**config.mk**
```make
export PLATFORM = ihp-sg13g2
export DESIGN_NAME = onehot_ring_decoder
export DESIGN_NICKNAME = d
export VERILOG_FILES = /design/src/rtl/sap_pkg.sv /design/src/rtl/onehot_decoder.sv /design/src/rtl/onehot_ring_decoder.sv
export SDC_FILE = /design/constraint.sdc
export NUM_CORES = 1
export LEC_CHECK = 0
export ABC_AREA = 1
export ABC_CLOCK_PERIOD_IN_PS = 1950
export BUFFER_PORTS_ARGS = -buffer_cell sg13g2_buf_2
export CAP_MARGIN = 20
export CORE_AREA = 17 17 80 83
export DETAILED_ROUTE_END_ITERATION = 8
export DIE_AREA = 0 0 97 100
export MAX_ROUTING_LAYER = Metal4
export PLACE_DENSITY = 0.57
export SLEW_MARGIN = 15
export SYNTH_ARGS = -nofsm -noshare
export SYNTH_HDL_FRONTEND = slang
export SYNTH_SLANG_ARGS = --single-unit
```
**constraint.sdc**
```tcl
create_clock -name clk -period 1.95 [get_ports clk]
set_clock_uncertainty 0.2 [all_clocks]
set_input_delay 0.195 -clock clk [delete_from_list [all_inputs] [get_ports clk]]
set_output_delay 0.195 -clock clk [all_outputs]
set_load 0.01 [all_outputs]
```
**src/rtl/sap_pkg.sv**
```systemverilog
// Shared constants for the SAP control path: mode encodings and the
// default select width used by the decoders.
package sap_pkg;

  localparam logic MODE_DECODE = 1'b0;
  localparam logic MODE_RING   = 1'b1;

  localparam int SEL_W_DEFAULT = 4;

endpackage

```
**src/rtl/onehot_decoder.sv**
```systemverilog
// Combinational one-hot decoder with enable. Reusable wherever a binary
// index has to become a single select line (T-states, ROM address decode).
module onehot_decoder #(
  parameter  int SEL_W = 4,
  localparam int OUT_W = 2**SEL_W
) (
  input  logic [SEL_W-1:0] i_sel,
  input  logic             i_en,
  output logic [OUT_W-1:0] o_out
);

  // Drive exactly one line high when enabled, nothing otherwise.
  always_comb begin
    o_out = '0;
    if (i_en) begin
      o_out[i_sel] = 1'b1;
    end
  end

endmodule

```
**src/rtl/onehot_ring_decoder.sv**
```systemverilog
// Registered one-hot decoder with a built-in ring sequencer. DECODE mode
// registers an external select; RING mode steps its own index and wraps at
// a programmable terminal state, pulsing wrap on the cycle it returns to 0.
module onehot_ring_decoder
  import sap_pkg::*;
#(
  parameter  int SEL_W = SEL_W_DEFAULT,
  localparam int OUT_W = 2**SEL_W
) (
  input  logic             clk,
  input  logic             rst,
  input  logic             o_en,
  input  logic             mode,
  input  logic [SEL_W-1:0] sel,
  input  logic             load,
  input  logic             adv,
  input  logic [SEL_W-1:0] last,
  output logic [SEL_W-1:0] idx,
  output logic [OUT_W-1:0] out,
  output logic             wrap
);

  logic [SEL_W-1:0] r_idx;
  logic             r_wrap;
  logic [SEL_W-1:0] w_idxNext;
  logic             w_wrapNext;

  // Next-index mux: DECODE follows sel; RING gives load priority over adv.
  // The terminal compare uses >= so an index loaded past last still wraps,
  // and the wrap to zero is explicit rather than relying on overflow.
  always_comb begin
    w_idxNext  = r_idx;
    w_wrapNext = 1'b0;
    if (mode == MODE_DECODE) begin
      w_idxNext = sel;
    end else if (load) begin
      w_idxNext = sel;
    end else if (adv) begin
      if (r_idx >= last) begin
        w_idxNext  = '0;
        w_wrapNext = 1'b1;
      end else begin
        w_idxNext = r_idx + 1'b1;
      end
    end
  end

  // State register; reset overrides every other control input.
  always_ff @(posedge clk) begin
    if (rst) begin
      r_idx  <= '0;
      r_wrap <= 1'b0;
    end else begin
      r_idx  <= w_idxNext;
      r_wrap <= w_wrapNext;
    end
  end

  assign idx  = r_idx;
  assign wrap = r_wrap;

  onehot_decoder #(
    .SEL_W (SEL_W)
  ) u_decoder (
    .i_sel (r_idx),
    .i_en  (o_en),
    .o_out (out)
  );

endmodule
```
==> metrics, run 1 <==
total negative slack=0 ns; post-DP HPWL=2.188 mm; Worst path max stage delay=between 0.2 and 0.25 ns; Mean Syn Cell Area=between 10 and 15 µm²; die area=approximately 9700 µm²; WL Metal3=approximately 1.1 mm; clock power share=0.221; Filler cells=276; largest net degree at the start of global routing=9; footprint of the multi-input gates=around 550 µm²; Die W=about 97 µm; number of synthesized register bits=5; H-tree depth=1; share of layout cells above drive strength 1=0.3950; count leader, synth=nor3_1; area leader, netlist=dfrbpq_1; Tmin final=between 1 and 1.5 ns; Synth Instances=76; worst path arrival time=~1.0 ns; post-CTS sizing=0; Reg area=approximately 240 µm²; Worst-path clk slew=about 0.040 ns; total CTS buffers=3; Final setup viols=0; initial antenna violation count=0; RR Startpoint=idx[3]; CTS tree=built; Power, Total=0.0002721 W; grt ovf=0; RSZ-0062 raised after global routing=false; Tap Count=0; post-synthesis cell type count=20; Die Y-Extent=100 µm; final instance area=~1300 µm²; cell row count=16; Max Cap Viol=0; io pins=35; Metal4 WL=25 µm; RR Endpoint=idx[3]; switch share=0.2490; sequential power share=0.557; slowest cell on the critical path=dfrbpq_1; max-fanout violation count=0; critical path depth in cells=4; Antenna Cells=0; Top FF cell, synth=dfrbpq_1; crit path cell chain=buf_1, nand3_1, nor3_1, buf_2; Power Internal=between 0.0002 and 0.00025 W; Clock Tree Buf Depth=2; GPL Wtd Cong=approximately 0.64; via count=about 600; DR pass1 iterations=4; first-pass GRT wire length=4.053 mm; hold-fix buffers at CTS=1; startpoint types=register; Post-CTS Setup Repair Bufs=0; status=finished, final reports clean; Req. time, crit path=~1.6 ns; Metal2 Wirelength=approximately 1.4 mm; Avg WL per Cell=between 20 and 25 µm; worst slew pin tran=about 0.18 ns; Slew HR=0.9276; pwr dens=between 200 and 250 nW/µm²; Worst Setup EP=out[14]; most frequent cells after synthesis=13 x nor3_1, 12 x nand2_1, 8 x nor2_1; clock latency on the worst-skew pair=0.15 ns; Synth top area share=0.2761; Top Family by Delay on Critical Path=simple AND/OR/NAND/NOR gates; top cells by area, synth=dfrbpq_1 28%, nor3_1 13%, nand2_1 9.8%, nor2_1 6.5%, nor2b_1 5.1%; reg2reg path depth=6; Psw=0.00006777 W; core area=between 3000 and 4000 µm²; Leak=160.6 nW; Logic pwr share=0.222; Final Hold Vio Count=0; final wirelength=~2.5 mm; Via density=between 5 and 6; DRC violations left=0; Final Max Tran Viols=0; Worst Setup SP=idx[3]; global-route usage over all layers=0.05558; hold depth=3; PnR worst setup slack=between 0.5 and 0.6 ns; yosys warns=1; element type at the critical path end=primary output; Port Buffers=34; Starting DRT DRC Count=45; Placed Area=approximately 1200 µm²; vias in the first global route=~630; Area growth syn-to-layout=41.51%; Place WS=0.7155 ns; worst hold path type=in2reg; r2r setup slk=roughly 0.8 ns; Max Fclk=0.7090 GHz; sequential share of the synthesized area=0.2761; VDD IR-drop max=2.865 mV; nets=134; Cell Area, Synth=887.2 µm²; final core occ=0.3327; antenna-violating nets left=0; CTS Root Cell=buf_2; CP max FO=8; WS Path Type=reg2out; # clock sinks=5; Worst Path Buf+Inv=2; period utilization=0.7233; Starting Density=0.2351
==> kinds of logic (layout without fill, tap and decap cells) <==
family,after synthesis,in the layout,synth area share
flops,5,5,0.2761
simple gates,47,47,0.4459
xor+xnor,2,2,0.03273
buf+inv,9,48,0.09409
compound gates,12,12,0.1430
other cells,1,5,0.008181
==> state kept, by name, indices dropped and copies added (netlist names) <==
register,flops
wrap,1
idx,4
==> layout by cell type, fill, tap and decap left out <==
cell type	netlist	layout
nand2_2	2	2
a22oi_1	4	4
a21oi_1	4	4
nor3_1	13	13
nand3_1	4	4
nor2b_1	5	5
tiehi	1	5
nand2_1	12	12
buf_1	0	2
dfrbpq_1	5	5
o21ai_1	2	2
inv_1	2	3
inv_4	1	1
nor2_1	8	8
nor2_2	1	1
buf_2	1	37
xor2_1	2	2
inv_2	4	4
a21oi_2	2	2
nand2b_1	2	2
dlygate4sd3_1	0	1
==> worst register-to-register path: stages (launching register included) <==
cell and delay, ns:
dfrbpq_1 0.23, buf_1 0.17, nor2_2 0.13, nand2_1 0.08
a21oi_1 0.08, nand2_1 0.08, a21oi_2 0.06
==> routing by layer <==
metal / GRT usage / share of wire
Metal2: 0.1071 / 0.57
Metal5: - / 0
Metal3: 0.05849 / 0.42
Metal4: 0 / 0.010
==> metrics by stage <==
stage          hold WS [ns]  std cells
2_1_floorplan       0.04490         80
3_5_place_dp         0.1452        114
5_1_grt             0.09546        119
4_1_cts             0.06670        119
6_report            0.07532        119
3_3_place_gp         0.1461        114
==> power groups by stage <==
stage | registers (W) | logic (W) | clock network, W
6_report | 0.000152 | 0.0000604 | 0.0000602
4_1_cts | 0.000152 | 0.0000609 | 0.0000620
2_1_floorplan | 0.000152 | 0.0000355 | 0
3_3_place_gp | 0.000153 | 0.0000594 | 0
3_5_place_dp | 0.000153 | 0.0000594 | 0
5_1_grt | 0.000153 | 0.0000676 | 0.0000688
==> area by class of cell <==
type / count / area share
Clock inverter: 1 / 0.004335
Tie cell: 5 / 0.02890
Clock buffer: 3 / 0.02168
Inverter: 7 / 0.04046
Sequential cell: 5 / 0.1951
Timing Repair Buffer: 37 / 0.2702
Multi-Input combinational cell: 61 / 0.4393
==> how the worst min path moves through the flow <==
stage,start,to
after floorplan,rst,idx[3]
after global placement,rst,idx[3]
after detailed placement,rst,idx[3]
after CTS,sel[1],idx[1]
after global routing,sel[1],idx[1]
final,sel[1],idx[1]
(Power assumes the default switching activity.)
==> inputs of run 2 (changes only) <==
ABC_AREA = 0   (was 1)
ABC_CLOCK_PERIOD_IN_PS = 1400   (was 1950)
PLACE_DENSITY = 0.58   (was 0.57)
clock period = 1.4 ns   (was 1.95 ns; I/O delays follow)
==> metrics, run 2 <==
failing checks=negative hold slack; Clock Tree Buf Depth=2 (unchanged); Worst-path clk slew=0.04 ns (about the same); post-CTS sizing=0 (unchanged); total CTS buffers=3 (unchanged); status=complete, but fails checks; Req. time, crit path=1.06 ns (-0.49 ns); Port Buffers=34 (unchanged); Tap Count=0 (unchanged); H-tree depth=1 (unchanged); Mean Syn Cell Area=12.41 µm² (+6.3%); worst hold path type=in2reg; grt ovf=0 (unchanged); Antenna Cells=0 (unchanged); Tmin final=roughly 1.3 ns; CTS Root Cell=buf_2; Die W=97 µm (unchanged); startpoint types=register; period utilization=0.9053; count leader, synth=nor2_1; Cell Area, Synth=930.8 µm² (+4.9%); Power Internal=0.0002912 W (+43%); clock latency on the worst-skew pair=0.14 ns (about the same); DR pass1 iterations=4 (unchanged); post-synthesis cell type count=22 (+10%); most frequent cells in the layout=37 x buf_2, 14 x nor2_1, 9 x nand2_1; WS Path Type=reg2out; die area=9700 µm² (unchanged); global-route usage over all layers=0.05229 (-0.003288); antenna-violating nets left=0 (unchanged); initial antenna violation count=0 (unchanged); Die Y-Extent=100 µm (unchanged); Final Hold Vio Count=1 (+1); Worst Setup SP=idx[3]; CP max FO=6 (-2); DRC violations left=0 (unchanged); clock power share=0.206 (-0.015); pwr dens=303.4 nW/µm² (+40%); Starting DRT DRC Count=25 (-44%); sequential power share=0.553 (-0.004); element type at the critical path end=primary output; Area growth syn-to-layout=35.48%; commonest non-fill, non-tap cell in the layout=buf_2; max-fanout violation count=0 (unchanged); CTS tree=built; number of synthesized register bits=5 (unchanged); hold slack=-0.00002895 ns (-0.07535 ns); sequential share of the synthesized area=0.2632 (-0.01295); first-pass GRT wire length=3.909 mm (-3.6%); max reg flops=4 (unchanged); GPL Wtd Cong=0.6094 (-4.2%); Avg WL per Cell=20.66 µm (-2.0%); nets=133 (-0.75%); via count=608 (+1.8%); final wirelength=2.438 mm (-2.8%); area leader, netlist=dfrbpq_1; hold-fix buffers at CTS=0 (-1); cell row count=16 (unchanged); Top FF cell, synth=dfrbpq_1; # clock sinks=5 (unchanged); Post-CTS Setup Repair Bufs=0 (unchanged); Max Fclk=approximately 0.79 GHz; Starting Density=0.2466 (+0.01154); RR Startpoint=idx[2]; Via density=5.153 (+2.7%); crit path cell chain=buf_1, nor2b_1, nand2b_1, nor3_1, buf_2; top cells by area, synth=dfrbpq_1 26%, nor2_1 11%, nand2_1 7.0%, nand2b_1 6.8%, nand3_1 5.8%; Worst path max stage delay=0.23 ns (about the same); largest net degree at the start of global routing=8 (-1); Final setup viols=0 (unchanged); post-DP HPWL=2.157 mm (-1.4%); Synth Instances=75 (-1.3%); most frequent cells after synthesis=14 x nor2_1, 9 x nand2_1, 7 x nand2b_1; Hold Startpoint=adv; VDD IR-drop max=4.142 mV (+45%); Synth top area share=0.2632 (-0.01295); Logic pwr share=0.241 (+0.019); slowest cell on the critical path=dfrbpq_1; io pins=35 (unchanged); Psw=0.00009121 W (+35%); Slew HR=0.9137 (-0.01396); core area=3774 µm² (unchanged); switch share=0.2384 (-0.01063); RSZ-0062 raised after global routing=false; share of layout cells above drive strength 1=0.3220 (-0.07292); Final Max Tran Viols=0 (unchanged); vias in the first global route=619 (-2.2%); worst slew pin tran=0.2164 ns (+0.03500 ns); total negative slack=0 ns (unchanged); yosys warns=1 (unchanged); worst path arrival time=0.93 ns (-0.09 ns); final core occ=0.3341 (+0.001443); Leak=159.4 nW (-0.76%); Max Cap Viol=0 (unchanged)
run 2: cell count changes in the layout (fill, tap and decap cells not counted), sizes merged, moves of 3 or more:
cell | before | now
nor2 | 9 | 14
a21o | 0 | 4
nor3 | 13 | 4
inv | 8 | 3
a22oi | 4 | 1
buf | 39 | 42
nand2b | 2 | 7
nand2 | 14 | 9
run 2: path summary, 6_finish.rpt:
path             to  slack, ns  depth (start not counted)
max          out[0]       0.13                          5
min reg2reg  idx[3]       0.26                          3
max reg2reg  idx[1]       0.22                          4
min            wrap   -0.00003                          3
run 2: layout make-up:
class	count	area, µm²
clock buffer	3	27.22
clock inverter	1	5.443
fill	274	2513
inverter	2	10.89
multi-input combinational	63	591.5
sequential	5	244.9
tie	5	36.29
timing repair buffer	39	344.7
run 2: metal layers:
layer / vias to the layer above / track usage / routed length (µm)
Metal1: 338 / - / -
Metal2: 270 / 0.09430 / 1367
Metal3: 0 / 0.05963 / 1070
Metal4: 0 / 0 / 0
Metal5: - / - / 0
run 2: critical path, delay by kind of cell, from the launching register on:
family / cells / cell delay, ns
AND/OR/NAND/NOR: 3 / 0.33
buffers and inverters: 2 / 0.23
flip-flops: 1 / 0.23
run 2: power groups by stage:
stage          sequential, W  clock [W]  combinational, W
5_1_grt             0.000213  0.0000940          0.000102
3_3_place_gp        0.000214          0         0.0000923
2_1_floorplan       0.000211          0         0.0000639
3_5_place_dp        0.000214          0         0.0000929
4_1_cts             0.000212  0.0000820         0.0000933
6_report            0.000212  0.0000788         0.0000922
run 2: logic make-up after synthesis:
family / synth area share
compound gates: 0.1462
xor+xnor: 0.06238
buf+inv: 0.09357
flops: 0.2632
other cells: 0.007798
simple gates: 0.4269
run 2: through the flow:
stage | area (µm²) | std cells | setup WS, ns | hold slack, ns | total power [W]
after floorplan | 959.8 | 79 | 0.2954 | 0.04947 | 0.0002749
after global placement | 1228 | 114 | 0.2386 | 0.1449 | 0.0003065
after detailed placement | 1228 | 114 | 0.2259 | 0.1546 | 0.0003066
after CTS | 1261 | 118 | 0.1134 | 0.002882 | 0.0003871
after global routing | 1261 | 118 | 0.02028 | 0.0003964 | 0.0004092
final | 1261 | 118 | 0.1326 | -0.00002895 | 0.0003826
==> inputs of run 3 (changes only) <==
GPL_TIMING_DRIVEN = 0   (was unset)
==> metrics, run 3 (synthesized netlist as in run 2, its figures left out) <==
CTS Root Cell=buf_2; initial antenna violation count=0 (unchanged); Logic pwr share=0.280 (+0.039); Final setup viols=0 (unchanged); nets=136 (+2.3%); max-fanout violation count=0 (unchanged); # clock sinks=5 (unchanged); core area=3774 µm² (unchanged); VDD IR-drop max=1.053 mV (-75%); post-DP HPWL=2.190 mm (+1.5%); clock latency on the worst-skew pair=0.14 ns (about the same); Req. time, crit path=1.22 ns (+0.16 ns); H-tree depth=1 (unchanged); Tmin final=1.294 ns (+0.02634 ns); period utilization=0.9241 (+0.01881); Slew HR=0.9020 (-0.01174); worst hold path type=in2reg; Power Internal=0.0003028 W (+4.0%); commonest non-fill, non-tap cell in the layout=buf_2; Die W=97 µm (unchanged); startpoint types=register; element type at the critical path end=register; Filler cells=266 (-2.9%); antenna-violating nets left=0 (unchanged); Max Fclk=0.7729 GHz (-2.0%); total CTS buffers=3 (unchanged); CTS tree=built; hold-fix buffers at CTS=0 (unchanged); final wirelength=2.528 mm (+3.7%); die area=9700 µm² (unchanged); DRC violations left=0 (unchanged); most frequent cells in the layout=40 x buf_2, 14 x nor2_1, 7 x nand2b_1, 7 x nand2_1, 6 x nand3_1; Max Cap Viol=0 (unchanged); Leak=155.9 nW (-2.2%); Port Buffers=34 (unchanged); Tap Count=0 (unchanged); max reg flops=4 (unchanged); GPL Wtd Cong=0.6222 (+2.1%); first-pass GRT wire length=3.873 mm (-0.92%); global-route usage over all layers=0.05308 (+0.0007828); Clock Tree Buf Depth=2 (unchanged); Starting DRT DRC Count=75 (+200%); via count=602 (-0.99%); WS Path Type=reg2reg; cell row count=16 (unchanged); Worst-path clk slew=0.04 ns (about the same); io pins=35 (unchanged); Final Hold Vio Count=0 (-1); vias in the first global route=634 (+2.4%); Antenna Cells=0 (unchanged); Area growth syn-to-layout=44.25%; Die Y-Extent=100 µm (unchanged); Avg WL per Cell=20.89 µm (+1.1%); share of layout cells above drive strength 1=0.3884 (+0.06640); DR pass1 iterations=4 (unchanged); grt ovf=0 (unchanged); status=finished, final reports clean; Via density=4.975 (-3.4%); Final Max Tran Viols=0 (unchanged); final core occ=0.3558 (+0.02163); switch share=0.2373 (-0.001124); total negative slack=0 ns (unchanged); largest net degree at the start of global routing=9 (+1); sequential power share=0.523 (-0.030); worst path arrival time=1.11 ns (+0.18 ns); pwr dens=295.9 nW/µm² (-2.5%); clock power share=0.197 (-0.009); Psw=0.00009426 W (+3.3%); Starting Density=0.2466 (unchanged); worst slew pin tran=0.2459 ns (+0.02944 ns); CP max FO=8 (+2); RSZ-0062 raised after global routing=false
run 3: timing repair:
item                                    4_1_cts  5_1_grt
resized for setup                             0        5
setup buffers                                 0        1
endpoints found under the setup margin        0       12
run 3: final timing paths:
path / endpoint / slack, ns / from / cells after the start
setup / recovery: idx[3] / 0.11 / idx[2] / 6
hold / removal: wrap / 0.009 / adv / 3
setup reg to reg: idx[3] / 0.11 / idx[2] / 6
hold reg to reg: idx[2] / 0.27 / idx[0] / 3
run 3: final cells by class:
type / count / area [µm²] / share of cell area
buffer: 4 / 76.20 / 0.05676
clock buffer: 3 / 27.22 / 0.02027
clock inverter: 1 / 5.443 / 0.004054
inverter: 2 / 10.89 / 0.008108
multi-input combinational: 63 / 598.8 / 0.4459
sequential: 5 / 244.9 / 0.1824
tie: 5 / 36.29 / 0.02703
timing repair buffer: 38 / 342.9 / 0.2554
run 3: metrics by stage:
stage | hold slack [ns] | instance area (µm²) | total power (W) | instances | worst slack [ns]
floorplan | 0.04947 | 959.8 | 0.0002749 | 79 | 0.2954
global placement | 0.1582 | 1268 | 0.0003142 | 113 | 0.2003
detailed placement | 0.1523 | 1290 | 0.0003179 | 116 | 0.09608
CTS | 0.004100 | 1323 | 0.0003974 | 120 | 0.03738
global route | 0.01463 | 1343 | 0.0004219 | 121 | 0.02369
finish | 0.009128 | 1343 | 0.0003973 | 121 | 0.1062
run 3: critical path, stage by stage, from the launching register on:
cell	delay (ns)
dfrbpq_1	0.20
buf_4	0.09
buf_2	0.11
inv_1	0.07
o21ai_1	0.10
a221oi_1	0.24
a21o_1	0.17
run 3: layer usage:
| metal | global-route usage | share of wire | vias up | routed length, µm |
|---|---|---|---|---|
| Metal4 | 0 | 0.010 | 0 | 26 |
| Metal3 | 0.05773 | 0.40 | 6 | 1013 |
| Metal1 | - | - | 342 | - |
| Metal2 | 0.09963 | 0.59 | 254 | 1488 |
| Metal5 | - | 0 | - | 0 |
run 3: power groups by stage:
stage | clock, W | sequential, W | combinational (W)
after floorplan | 0 | 0.000211 | 0.0000639
after global placement | 0 | 0.000210 | 0.000104
after detailed placement | 0 | 0.000210 | 0.000108
after CTS | 0.0000813 | 0.000208 | 0.000108
after global routing | 0.0000904 | 0.000209 | 0.000123
final | 0.0000782 | 0.000208 | 0.000111
